`config.mk`:
```
export PLATFORM = asap7
export DESIGN_NAME = pc_fetch_unit
export DESIGN_NICKNAME = d
export VERILOG_FILES = /design/src/rtl/pc_fetch_unit_pkg.sv /design/src/rtl/pc_return_stack.sv /design/src/rtl/pc_fetch_unit.sv
export SDC_FILE = /design/constraint.sdc
export NUM_CORES = 1
export LEC_CHECK = 0
export ABC_AREA = 0
export BUFFER_PORTS_ARGS = -buffer_cell BUFx4_ASAP7_75t_R
export CELL_PAD_IN_SITES_DETAIL_PLACEMENT = 0
export CELL_PAD_IN_SITES_GLOBAL_PLACEMENT = 2
export CORE_MARGIN = 1
export CORE_UTILIZATION = 35
export CORNER = TC
export CTS_CLUSTER_DIAMETER = 25
export DETAILED_ROUTE_END_ITERATION = 10
export PLACE_DENSITY_LB_ADDON = 0.1
export SLEW_MARGIN = 20
export SYNTH_ARGS = -nofsm -noshare
export SYNTH_HDL_FRONTEND = slang
export SYNTH_SLANG_ARGS = --single-unit
```
`constraint.sdc`:
```
# times in ps, capacitances in fF
create_clock -name Clock -period 670 [get_ports Clock]
set_input_delay 33.5 -clock Clock [delete_from_list [all_inputs] [get_ports Clock]]
set_output_delay 33.5 -clock Clock [all_outputs]
set_load 2 [all_outputs]
```
`src/rtl/pc_fetch_unit_pkg.sv`:
```
// -----------------------------------------------------------------------------
// pc_fetch_unit_pkg
// Shared constants for the program-counter fetch stage: instruction size,
// default memory size, return-stack depth, run/halt/fault state encoding and
// the next-PC source selector.
// Ports: none (package).
// -----------------------------------------------------------------------------
package pc_fetch_unit_pkg;

    localparam int INSTR_BYTES       = 3;
    localparam int MEM_BYTES_DEFAULT = 128;
    localparam int PC_W              = 24;
    localparam int RAS_DEPTH         = 4;

    // Core state machine encoding.
    localparam logic [1:0] ST_RUN   = 2'd0;
    localparam logic [1:0] ST_HALT  = 2'd1;
    localparam logic [1:0] ST_FAULT = 2'd2;

    // Source of the next PC.
    typedef enum logic [2:0] {
        SEL_SEQ,
        SEL_BRANCH,
        SEL_JUMP,
        SEL_HOLD,
        SEL_RAS
    } pc_sel_e;

endpackage

```
`src/rtl/pc_return_stack.sv`:
```
// -----------------------------------------------------------------------------
// pc_return_stack
// Four-entry LIFO of return addresses. A push onto a full stack overwrites the
// oldest entry (circular buffer). Only used when PC_RAS_EN is defined.
// Ports:
//   clk_i    in   clock
//   rst_ni   in   asynchronous active-low reset; empties the stack
//   push_i   in   push data_i
//   pop_i    in   pop the top entry (ignored when empty)
//   data_i   in   return address to push
//   top_o    out  current top entry (value a pop returns)
//   empty_o  out  stack holds no entries
// -----------------------------------------------------------------------------
module pc_return_stack
    import pc_fetch_unit_pkg::*;
(
    input  logic            clk_i,
    input  logic            rst_ni,
    input  logic            push_i,
    input  logic            pop_i,
    input  logic [PC_W-1:0] data_i,
    output logic [PC_W-1:0] top_o,
    output logic            empty_o
);

    logic [PC_W-1:0] mem_q [RAS_DEPTH];
    logic [1:0]      ptr_q;   // next slot to write; ptr_q-1 is the top
    logic [2:0]      cnt_q;   // number of valid entries, 0..RAS_DEPTH

    assign top_o   = mem_q[ptr_q - 2'd1];
    assign empty_o = (cnt_q == 3'd0);

    always_ff @(posedge clk_i or negedge rst_ni) begin
        if (!rst_ni) begin
            ptr_q <= 2'd0;
            cnt_q <= 3'd0;
        end else if (push_i) begin
            ptr_q <= ptr_q + 2'd1;
            if (cnt_q != 3'(RAS_DEPTH)) begin
                cnt_q <= cnt_q + 3'd1;
            end
        end else if (pop_i && !empty_o) begin
            ptr_q <= ptr_q - 2'd1;
            cnt_q <= cnt_q - 3'd1;
        end
    end

    // NOTE: the storage array has no reset; validity is tracked by cnt_q alone,
    // so clearing the entries would only cost reset wiring.
    always_ff @(posedge clk_i) begin
        if (push_i) begin
            mem_q[ptr_q] <= data_i;
        end
    end

endmodule

```
`src/rtl/pc_fetch_unit.sv`:
```
// -----------------------------------------------------------------------------
// pc_fetch_unit
// Program-counter stage in front of the instruction memory. Selects the next
// PC (sequential, relative branch, absolute jump, hold, return), detects
// out-of-range targets (sticky FAULT), handles HALT/Resume and counts retired
// instructions with saturation.
// Optional feature macro: PC_RAS_EN adds a 4-entry return address stack for
// Call/Ret. Without it, Call acts as Jump and Ret is ignored.
// Ports:
//   Clock         in   rising-edge clock
//   Reset         in   asynchronous active-low reset
//   Stall         in   hold PC, no retire, ignore all other requests
//   BranchTaken   in   take relative branch
//   BranchOffset  in   signed offset in instructions, relative to PC+3
//   Jump          in   take absolute jump
//   JumpIndex     in   absolute target as an instruction index
//   Halt          in   decoded instruction is HALT
//   Resume        in   leave HALT
//   Call / Ret    in   subroutine call / return
//   PCAddress     out  current PC byte address
//   PCPlus3       out  PCAddress + 3 (link value)
//   Halted        out  state is HALT
//   Fault         out  state is FAULT
//   RetiredCount  out  retired-instruction count (saturating)
// -----------------------------------------------------------------------------
module pc_fetch_unit
    import pc_fetch_unit_pkg::*;
#(
    parameter int MEM_BYTES = MEM_BYTES_DEFAULT,
    parameter int RESET_PC  = 0,
    parameter int CNT_W     = 32
) (
    input  logic             Clock,
    input  logic             Reset,
    input  logic             Stall,
    input  logic             BranchTaken,
    input  logic [23:0]      BranchOffset,
    input  logic             Jump,
    input  logic [23:0]      JumpIndex,
    input  logic             Halt,
    input  logic             Resume,
    input  logic             Call,
    input  logic             Ret,
    output logic [23:0]      PCAddress,
    output logic [23:0]      PCPlus3,
    output logic             Halted,
    output logic             Fault,
    output logic [CNT_W-1:0] RetiredCount
);

    localparam logic signed [25:0] LAST_PC = 26'(MEM_BYTES - INSTR_BYTES);

    logic [PC_W-1:0]    pc_q, pc_d;
    logic [1:0]         state_q, state_d;
    logic [CNT_W-1:0]   cnt_q;
    logic               retire;
    pc_sel_e            sel;

    // All target arithmetic is 26-bit signed so negative results and results
    // beyond the 24-bit PC range are both visible to the range check.
    logic signed [25:0] pc_plus3_s, br_tgt, jmp_tgt, tgt;

    logic               ras_push, ras_pop, ras_empty;
    logic [PC_W-1:0]    ras_top;

    assign pc_plus3_s = $signed({2'b00, pc_q}) + 26'sd3;
    assign br_tgt     = pc_plus3_s + $signed({{2{BranchOffset[23]}}, BranchOffset}) * 26'sd3;
    assign jmp_tgt    = $signed({2'b00, JumpIndex}) * 26'sd3;

    always_comb begin
        // NOTE: every signal written here gets a default first so that no path
        // leaves one unassigned, which would infer a latch.
        sel      = SEL_HOLD;
        state_d  = state_q;
        pc_d     = pc_q;
        retire   = 1'b0;
        ras_push = 1'b0;
        ras_pop  = 1'b0;
        tgt      = pc_plus3_s;

        case (state_q)
            ST_RUN: begin
                if (Stall) begin
                    sel = SEL_HOLD;
                end else if (Halt) begin
                    // HALT itself retires; the PC stays on the HALT instruction.
                    state_d = ST_HALT;
                    retire  = 1'b1;
                end
`ifdef PC_RAS_EN
                else if (Call) begin
                    sel      = SEL_JUMP;
                    ras_push = 1'b1;
                end else if (Ret) begin
                    if (ras_empty) begin
                        state_d = ST_FAULT;
                    end else begin
                        sel     = SEL_RAS;
                        ras_pop = 1'b1;
                    end
                end else if (Jump) begin
                    sel = SEL_JUMP;
                end
`else
                else if (Jump || Call) begin
                    sel = SEL_JUMP;
                end
`endif
                else if (BranchTaken) begin
                    sel = SEL_BRANCH;
                end else begin
                    sel = SEL_SEQ;
                end
            end
            ST_HALT: begin
                if (Resume) begin
                    sel = SEL_SEQ;
                end
            end
            default: ;  // FAULT is sticky until reset
        endcase

        case (sel)
            SEL_SEQ:    tgt = pc_plus3_s;
            SEL_BRANCH: tgt = br_tgt;
            SEL_JUMP:   tgt = jmp_tgt;
            SEL_RAS:    tgt = {2'b00, ras_top};
            default:    tgt = {2'b00, pc_q};
        endcase

        if (sel != SEL_HOLD) begin
            if (tgt < 0 || tgt > LAST_PC) begin
                // Faulting instruction keeps its address and does not retire.
                state_d  = ST_FAULT;
                ras_push = 1'b0;
                ras_pop  = 1'b0;
            end else begin
                pc_d    = tgt[PC_W-1:0];
                state_d = ST_RUN;
                // Leaving HALT via Resume moves the PC but is not a retire.
                retire  = (state_q == ST_RUN);
            end
        end
    end

    // NOTE: state registers use non-blocking assignments so every flop samples
    // the values from before this edge, regardless of statement order.
    always_ff @(posedge Clock or negedge Reset) begin
        if (!Reset) begin
            pc_q    <= PC_W'(RESET_PC);
            state_q <= ST_RUN;
            cnt_q   <= '0;
        end else begin
            pc_q    <= pc_d;
            state_q <= state_d;
            if (retire && !(&cnt_q)) begin
                cnt_q <= cnt_q + CNT_W'(1);
            end
        end
    end

`ifdef PC_RAS_EN
    pc_return_stack u_ras (
        .clk_i   (Clock),
        .rst_ni  (Reset),
        .push_i  (ras_push),
        .pop_i   (ras_pop),
        .data_i  (pc_plus3_s[PC_W-1:0]),
        .top_o   (ras_top),
        .empty_o (ras_empty)
    );
`else
    assign ras_top   = '0;
    assign ras_empty = 1'b1;
    logic unused_ras;
    assign unused_ras = ^{ras_push, ras_pop, ras_empty, Ret};
`endif

    assign PCAddress    = pc_q;
    assign PCPlus3      = pc_q + 24'd3;
    assign Halted       = (state_q == ST_HALT);
    assign Fault        = (state_q == ST_FAULT);
    assign RetiredCount = cnt_q;

endmodule

```
==> results of run 1 <==
-- critical path, delay by kind of cell, from the launching register on --
family                    cells  cell delay, ps
DFF                           1              79
xor gates and xnor gates      2              69
and+or+nand+nor               4             129
AOI/OAI and AO/OA             8             263
buffers and inverters         4             109
-- flip-flops by register name, indices dropped and copies added, names as in the netlist --
name,cells
PCAddress,24
RetiredCount,32
state_q,2
-- cell usage in the layout (no fill, tap or decap), drive strengths merged, types with 9 or more instances in the layout --
cell       synthesis  layout
AND2              89      89
AND3              74      75
AND4              32      32
AND5              10      10
AO21              98      98
AO211              9       9
AO22               9       9
AO221             21      21
AO31              11      11
AO32              10      10
AOI21             27      27
AOI211            20      20
BUF               75     275
DFFASRHQN         58      58
INV              124     124
MAJ               11      11
NAND2             72      72
NAND3             14      14
NOR2              42      42
NOR3              13      13
OA21              65      65
OA211             34      34
OA31              18      18
OAI21             23      23
OR2               25      25
OR3               85      85
OR4               34      34
OR5                9       9
TIEHI              1      58
XNOR2            117     117
XOR2              23      23
-- power breakdown --
| part | total (mW) | leakage, nW | switching [mW] | internal (mW) |
|---|---|---|---|---|
| sequential | 0.136 | 10.1 | 0.0235 | 0.113 |
| clock | 0.0904 | 2.54 | 0.0364 | 0.0540 |
| combinational | 0.759 | 152 | 0.379 | 0.380 |
-- stage by stage --
stage	setup slack, ps	instances	area (µm²)	total power [mW]
finish	-6.62	1702	183	0.986
global route	-19.4	1702	183	1.03
CTS	0.0289	1701	182	0.988
detailed placement	-12.4	1676	179	0.884
global placement	-7.51	1676	179	0.882
floorplan	-15.1	1347	157	0.674
-- cells by family after synthesis --
| logic type | share of synthesized area |
|---|---|
| adders and majority gates | 0.0107 |
| DFF | 0.143 |
| xor gates and xnor gates | 0.147 |
| and+or+nand+nor | 0.311 |
| buffers and inverters | 0.0752 |
| AOI/OAI and AO/OA | 0.313 |
| other | 0.000284 |
-- routing by layer --
| metal | vias up | GRT usage | part of all wire |
|---|---|---|---|
| M1 | 5088 | - | - |
| M2 | 7313 | 0.224 | 0.42 |
| M3 | 534 | 0.194 | 0.50 |
| M4 | 82 | 0.0176 | 0.056 |
| M5 | 0 | 0.0144 | 0.020 |
| M6 | 0 | 0 | 0 |
| M7 | - | 0 | 0 |
-- what timing repair did --
action	4_1_cts	5_1_grt
setup endpoints to repair	50	55
resized for setup	6	2
gates cloned	1	0
hold buffers	1	0
setup buffers	8	1
pin swaps	9	3
endpoints found under the hold margin	7	0
-- cells in the mapped netlist (4+ instances only) --
| cell type | n | area, µm² |
|---|---|---|
| AND2x2 | 89 | 7.79 |
| AND3x1 | 71 | 6.21 |
| AND4x1 | 32 | 3.27 |
| AND5x1 | 8 | 0.933 |
| AO211x2 | 9 | 2.10 |
| AO21x1 | 97 | 8.49 |
| AO221x1 | 21 | 3.06 |
| AO22x1 | 9 | 1.18 |
| AO31x2 | 11 | 2.57 |
| AO32x1 | 10 | 1.17 |
| AOI211x1 | 20 | 3.50 |
| AOI21x1 | 27 | 3.15 |
| AOI221x1 | 6 | 1.22 |
| AOI22x1 | 8 | 1.17 |
| BUFx2 | 62 | 4.52 |
| BUFx3 | 7 | 0.612 |
| BUFx6f | 5 | 0.729 |
| DFFASRHQNx1 | 58 | 22.0 |
| INVx1 | 122 | 5.34 |
| MAJx2 | 11 | 1.44 |
| NAND2x1 | 72 | 6.30 |
| NAND3x1 | 14 | 2.25 |
| NOR2x1 | 41 | 3.59 |
| NOR3x1 | 12 | 1.92 |
| OA211x2 | 34 | 3.97 |
| OA21x2 | 65 | 6.63 |
| OA22x2 | 6 | 0.875 |
| OA31x2 | 18 | 3.94 |
| OA33x2 | 4 | 0.583 |
| OAI21x1 | 23 | 2.68 |
| OAI22x1 | 8 | 1.17 |
| OR2x2 | 25 | 2.19 |
| OR3x1 | 83 | 7.26 |
| OR4x1 | 34 | 3.47 |
| OR5x1 | 9 | 1.05 |
| XNOR2x1 | 13 | 2.27 |
| XNOR2x2 | 104 | 16.7 |
| XOR2x2 | 23 | 3.69 |
-- layout make-up --
cell class | count | area (µm²) | area share
Tap cell | 154 | 4.49 | 0.0246
Sequential cell | 58 | 22.0 | 0.120
Multi-Input combinational cell | 1033 | 121 | 0.661
Inverter | 124 | 5.45 | 0.0299
Timing Repair Buffer | 260 | 25.5 | 0.140
Clock buffer | 15 | 1.95 | 0.0107
Tie cell | 58 | 2.54 | 0.0139
-- worst max path at each step --
stage / endpoint
floorplan: RetiredCount[8]$_DFFE_PN0P_
global placement: RetiredCount[9]$_DFFE_PN0P_
detailed placement: RetiredCount[9]$_DFFE_PN0P_
CTS: RetiredCount[17]$_DFFE_PN0P_
global route: RetiredCount[17]$_DFFE_PN0P_
finish: RetiredCount[17]$_DFFE_PN0P_
==> impl_metrics.yaml, run 1 <==
status:
  status: "finished with violations"
  violations: "setup timing"
power_and_ir_drop:
  p_leak_nw: 165
  powerDensity_mw_per_mm2: 5400
  peakVddDrop_uv: 1850
setup_path:
  reg2reg_depth: 18
  crit_fanout: 8
  r2r_start: "PCAddress[0]$_DFFE_PN0P_"
  critical_path_class: "reg2reg"
  crit_path_start: "PCAddress[0]$_DFFE_PN0P_"
  crit_top_cell: "BUFx3"
  end_kind: "flip-flop"
  worst_ep_arrival_time_ps: 720
  required_ps: 714
  cp-start-kind: "flip-flop"
  cp_slowest_cell: "DFFASRHQNx1"
  timing.rr.end: "RetiredCount[17]$_DFFE_PN0P_"
  path_cells: "BUFx3 > AOI211x1 > BUFx6f > XNOR2x2 > AO221x1 > BUFx3 > AO21x1 > AO22x1 > OA21x2 > AO211x2 > AO31x2 > OR5x1 > NAND3x1 > AND5x2 > BUFx3 > NAND2x1 > OA33x2 > XNOR2x2"
  max_stage_delay_ps: 79
  rrSetupSlack_ps: -7
detailed_routing:
  num_vias: 13017
  drt_pass1_iterations: 4
  wl_m2_um: 1780
  wl_m3_um: 2100
  wl_per_cell_um: 2.47
  wl_um: 4200
  drc: 0
  drt_iter0_markers: 307
  viasPerCell: 7.65
  antenna_left: 0
  wl_m4_um: 235
die:
  row_count: 77
  initial_core_util: 0.355
  die_w_um: 23.0
  ios: 139
  die_area_um2: 528
  core_area_um2: 434
  die_h_um: 23.0
logic_synthesis:
  ys_seq_area_frac: 0.143
  yosysWarnings: 1
  ys_ff_latch: 58
  syn_inst: 1290
  syn_area_per_cell_um2: 0.119
  syn_area_um2: 154
  yosysUniqueCellTypes: 52
  async_flop_share: 1.00
  synth-main-ff-cell: "DFFASRHQNx1"
timing:
  hold-worst-slack_ps: 2.63
  hold_violations: 0
  final.setup_skew_ps: 4.75
  period_minus_slack_ps: 677
  fin_crit_sh: 1.01
  totalNegativeSetupSlack_ps: -91.6
  fin_ws_ps: -6.62
  setup_violations: 20
  fmax_ghz: 1.48
  rsz0062_at_grt: "true"
  drv_slew: 0
  max_slew_margin: 0.485
  tightestPinTransition_ps: 165
cells_and_area:
  nets: 1602
  final_util: 0.420
  antennaDiodeCount: 0
  drive_above_1_share: 0.450
  fillers: 2428
  area_growth_pct: 18.5
cts:
  htree_num_levels: 3
  clk_pin_slew_worst_paths_ps: 20
  cts-buffers-inserted: 9
  clock_sink_count: 58
  cts.path.max_buffers: 2
  cts_tree: "done"
  worstSkewPairLatency_ps: 63
  ctsRootBufferMaster: "BUFx4"
global_routing:
  grt_pass1_vias: 11779
  grt_usage: 0.0931
  grt_pass1_wl_um: 6360
  grt_start_max_net_pins: 59
  overflow: 0
place:
  port-buffer-count: 137
  hpwlAfterDp_um: 3450
  gp_congestion: 0.556
run:
  max_cap_violations: 0
worst_hold_path:
  min_path_type: "in2async"
Power figures use the tool's default switching activity.
==> run 2: changes to the inputs <==
==> constraint.sdc (replaced) <==
# times in ps, capacitances in fF
create_clock -name Clock -period 670 [get_ports Clock]
set_input_delay 134 -clock Clock [delete_from_list [all_inputs] [get_ports Clock]]
set_output_delay 134 -clock Clock [all_outputs]
set_load 2 [all_outputs]
==> impl_metrics.yaml, run 2 (same netlist as run 1, synthesis figures left out) <==
die:
  ios: 139
  die_h_um: 23.0
  die_w_um: 23.0
  core_area_um2: 434
  initial_core_util: 0.355
  die_area_um2: 528
  row_count: 77
setup_path:
  cp-start-kind: "flip-flop"
  r2r_start: "PCAddress[0]$_DFFE_PN0P_"
  crit_fanout: 7
  end_kind: "flip-flop"
  worst_ep_arrival_time_ps: 712
  critical_path_class: "reg2reg"
  required_ps: 716
  crit_path_start: "PCAddress[0]$_DFFE_PN0P_"
detailed_routing:
  drt_pass1_iterations: 4
  wl_m4_um: 247
  top_layer: "M5"
  wl_m3_um: 2110
  antenna_left: 0
  wl_m2_um: 1840
  wl_per_cell_um: 2.35
  wl_um: 4270
  drc: 0
  num_vias: 13438
  viasPerCell: 7.39
  drt_iter0_markers: 308
place:
  place_area_um2: 191
  gp_congestion: 0.577
  hpwlAfterDp_um: 3560
  port-buffer-count: 137
  placed_cells: 1797
cells_and_area:
  nets: 1718
  final_common_cell: "BUFx3"
  stdcell_area_um2: 193
  largest_register_ffs: 32
  drive_above_1_share: 0.492
  area_growth_pct: 25.5
  antennaDiodeCount: 0
  layout.cells.non_filler: 1819
  final_cell_mix: "BUFx3, BUFx4, INVx1"
timing:
  fin_crit_sh: 0.994
  drv_slew: 0
  fmax_ghz: 1.50
  setup_violations: 0
  tightestPinTransition_ps: 178
  period_minus_slack_ps: 666
  rsz0062_at_grt: "true"
  totalNegativeSetupSlack_ps: 0
  hold_violations: 0
  final.setup_skew_ps: 4.45
  max_slew_margin: 0.445
power_and_ir_drop:
  p_leak_nw: 181
  total_power_mw: 1.04
  powerDensity_mw_per_mm2: 5400
  peakVddDrop_uv: 1710
global_routing:
  grt_pass1_vias: 12302
  grt_start_max_net_pins: 59
  grt_usage: 0.0942
  overflow: 0
  grt_pass1_wl_um: 6480
run:
  max_cap_violations: 0
worst_hold_path:
  min_path_type: "reg2reg"
  hp-start: "RetiredCount[30]$_DFFE_PN0P_"
cts:
  cts.path.max_buffers: 2
  cts_tree: "done"
  clk_pin_slew_worst_paths_ps: 20
  hold_buffers: 0
  cts-buffers-inserted: 9
  ctsRootBufferMaster: "BUFx4"
  worstSkewPairLatency_ps: 63
  clock_sink_count: 58
  htree_num_levels: 3
status:
  status: "finished, final reports clean"
==> run 2: through the flow <==
| step | hold WS, ps | setup WS (ps) | util |
|---|---|---|---|
| CTS | 63.7 | 0.575 | 0.443 |
| global placement | 62.7 | -40.5 | 0.439 |
| detailed placement | 64.2 | -41.0 | 0.439 |
| floorplan | 59.6 | -15.7 | - |
| finish | 62.9 | 3.69 | 0.445 |
| global route | 65.8 | -11.7 | 0.445 |
==> run 2: power by group <==
part | switching, mW | total (mW) | internal, mW
registers | 0.0235 | 0.136 | 0.113
clock network | 0.0389 | 0.0826 | 0.0437
logic | 0.394 | 0.825 | 0.431
total | 0.457 | 1.04 | 0.587
==> run 2: layout make-up <==
| class | count | area [µm²] |
|---|---|---|
| Clock buffer | 13 | 1.55 |
| Clock inverter | 3 | 0.248 |
| Fill cell | 2446 | 241 |
| Inverter | 124 | 5.55 |
| Multi-Input combinational cell | 1033 | 121 |
| Sequential cell | 58 | 22.0 |
| Tap cell | 154 | 4.49 |
| Tie cell | 58 | 2.54 |
| Timing Repair Buffer | 376 | 36.1 |
==> run 2: worst paths after layout <==
check / endpoint / slack [ps] / depth (start not counted)
worst max-delay path: RetiredCount[11]$_DFFE_PN0P_ / 4 / 18
worst min-delay path: RetiredCount[30]$_DFFE_PN0P_ / 63 / 1
worst max register to register: RetiredCount[11]$_DFFE_PN0P_ / 4 / 18
worst min register to register: RetiredCount[30]$_DFFE_PN0P_ / 63 / 1
max in group asynchronous: RetiredCount[30]$_DFFE_PN0P_ / 531 / 1
min in group asynchronous: PCAddress[2]$_DFFE_PN0P_ / 84 / 1
==> run 2: repair_timing <==
action / in CTS / in global routing
cloned: 0 / 1
setup buffers: 1 / 4
resized for setup: 0 / 10
setup endpoints to repair: 19 / 49
pin swaps: 0 / 12
==> run 2: critical path: stages (launching register included) <==
cell	delay, ps
DFFASRHQNx1	61
BUFx6f	25
AO211x2	32
BUFx6f	25
OR3x1	40
OA211x2	47
OR3x1	39
AND3x2	27
OR5x1	55
AO21x1	33
AO31x2	24
OR5x1	49
AO21x1	27
AND5x2	39
NAND3x1	33
BUFx6f	25
BUFx6f	16
AOI21x1	9
XNOR2x2	33
==> run 2: per-layer routing <==
metal  track usage  up-vias
M1               -     5318
M2           0.230     7512
M3           0.195      524
M4          0.0180       84
M5          0.0129        0
M6               0        0
M7               0        -
==> run 3: changes to the inputs <==
Settings changed: CORE_ASPECT_RATIO set to 0.5.
==> impl_metrics.yaml, run 3 (same netlist as run 1, synthesis figures left out) <==
cells_and_area:
  fillers: 2325
  layout.cells.non_filler: 1798
  final_util: 0.449
  final_cell_mix: "BUFx3, BUFx4, INVx1"
  antennaDiodeCount: 0
  area_growth_pct: 25.8
  nets: 1716
  largest_register_ffs: 32
  drive_above_1_share: 0.495
  final_common_cell: "BUFx3"
power_and_ir_drop:
  powerDensity_mw_per_mm2: 5540
  p_leak_nw: 183
  peakVddDrop_uv: 1610
setup_path:
  cp-start-kind: "flip-flop"
  timing.rr.end: "RetiredCount[14]$_DFFE_PN0P_"
  crit_fanout: 6
  r2r_start: "PCAddress[5]$_DFFE_PN0P_"
  end_kind: "flip-flop"
  worst_ep_arrival_time_ps: 706
  cp_slowest_cell: "DFFASRHQNx1"
  critical_path_class: "reg2reg"
  rrSetupSlack_ps: -1
  reg2reg_depth: 16
  path_cells: "OR4x1 > BUFx6f > OR3x1 > XNOR2x1 > AO21x2 > XNOR2x1 > OR5x1 > AO21x1 > AO31x2 > OR5x1 > NAND3x1 > AND5x2 > BUFx6f > NAND2x1 > OA33x2 > XNOR2x2"
  required_ps: 705
  max_stage_delay_ps: 64
cts:
  worstSkewPairLatency_ps: 54
  ctsRootBufferMaster: "BUFx8"
  clk_pin_slew_worst_paths_ps: 15
  cts-buffers-inserted: 9
  cts.path.max_buffers: 2
  htree_num_levels: 3
  cts_tree: "done"
  clock_sink_count: 58
detailed_routing:
  wl_um: 4350
  drc: 0
  wl_per_cell_um: 2.42
  drt_pass1_iterations: 4
  drt_iter0_markers: 263
  wl_m3_um: 2090
  antenna_left: 0
  wl_m2_um: 1860
  viasPerCell: 7.70
  num_vias: 13842
  wl_m4_um: 288
global_routing:
  overflow: 0
  grt_pass1_wl_um: 6540
  grt_pass1_vias: 12512
  grt_usage: 0.0950
  grt_start_max_net_pins: 59
timing:
  fin_crit_sh: 1.00
  hold_violations: 0
  rsz0062_at_grt: "true"
  max_slew_margin: 0.521
  setup_violations: 1
  period_minus_slack_ps: 671
  final.setup_skew_ps: 3.44
  fmax_ghz: 1.49
  hold-worst-slack_ps: 63.2
  drv_slew: 0
  tightestPinTransition_ps: 153
  fin_ws_ps: -1.05
worst_hold_path:
  min_to: "RetiredCount[30]$_DFFE_PN0P_"
  hp-start: "RetiredCount[30]$_DFFE_PN0P_"
  hold_path_depth: 1
  min_path_type: "reg2reg"
die:
  row_count: 54
  ios: 139
  die_area_um2: 533
  core_area_um2: 431
  die_h_um: 16.8
  initial_core_util: 0.357
  die_w_um: 31.7
status:
  violations: "setup timing"
  status: "finished with violations"
place:
  port-buffer-count: 137
  gp_congestion: 0.599
  placed_cells: 1769
  hpwlAfterDp_um: 3610
run:
  max_cap_violations: 0
[run 3: changes by cell type in the layout (fill, tap and decap cells not counted), moves of 2 or more]
cell and delta:
BUFx6f +8, AND3x2 +3, BUFx4 -9, BUFx3 -12, BUFx8 +7, INVx4 +2, AND3x1 -2
[run 3: layer usage]
layer / up-vias / GRT usage / part of all wire
M1: 5313 / - / -
M2: 7733 / 0.230 / 0.43
M3: 674 / 0.193 / 0.48
M4: 122 / 0.0190 / 0.066
M5: 0 / 0.0178 / 0.027
M6: 0 / 0 / 0
M7: - / 0 / 0
[run 3: what timing repair did]
item                                    CTS  global route
gates resized for setup                   2            17
cloned                                    0             2
endpoints found under the setup margin   23            34
pin swaps                                 2            21
setup buffers                             2            10
hold buffers                              0             0
[run 3: cell type report]
cell class              instances  area [µm²]  area share
flip-flops and latches         58        22.0       0.113
clock buffers                  11        1.85     0.00955
repair buffers                373        36.3       0.188
multi-input cells            1034         121       0.626
well taps                     136        3.97      0.0205
clock inverters                 4       0.321     0.00166
inverters                     124        5.54      0.0286
tie cells                      58        2.54      0.0131
[run 3: power by group]
group | internal, mW | switching (mW)
Combinational | 0.440 | 0.399
Sequential | 0.113 | 0.0228
Clock | 0.0557 | 0.0427
[run 3: worst max-delay path, delay by kind of cell, from the launching register on]
family                 cells  cell delay [ps]
AO/OA/AOI/OAI              4              136
XOR/XNOR                   3               94
buffers and inverters      2               56
flip-flops                 1               64
AND/OR/NAND/NOR            7              295
[run 3: worst max path at each step]
| stage | from | endpoint | slack, ps | cells past startpoint |
|---|---|---|---|---|
| detailed placement | BranchOffset[0] | RetiredCount[8]$_DFFE_PN0P_ | -48 | 18 |
| finish | PCAddress[5]$_DFFE_PN0P_ | RetiredCount[14]$_DFFE_PN0P_ | -1 | 16 |
| global placement | BranchOffset[0] | RetiredCount[8]$_DFFE_PN0P_ | -44 | 18 |
| global route | PCAddress[0]$_DFFE_PN0P_ | RetiredCount[14]$_DFFE_PN0P_ | -15 | 16 |
| floorplan | PCAddress[6]$_DFFE_PN0P_ | RetiredCount[8]$_DFFE_PN0P_ | -16 | 17 |
| CTS | PCAddress[0]$_DFFE_PN0P_ | PCAddress[4]$_DFFE_PN0P_ | -0.2 | 19 |
[run 3: per-stage QoR]
step	power [mW]	cell area [µm²]	setup WS (ps)	setup TNS (ps)
4_1_cts	1.05	192	-0.232	-0.232
3_5_place_dp	0.945	189	-47.7	-1847
2_1_floorplan	0.678	157	-15.7	-196
5_1_grt	1.11	194	-14.9	-337
3_3_place_gp	0.939	189	-44.2	-1673
6_report	1.07	194	-1.05	-1.05
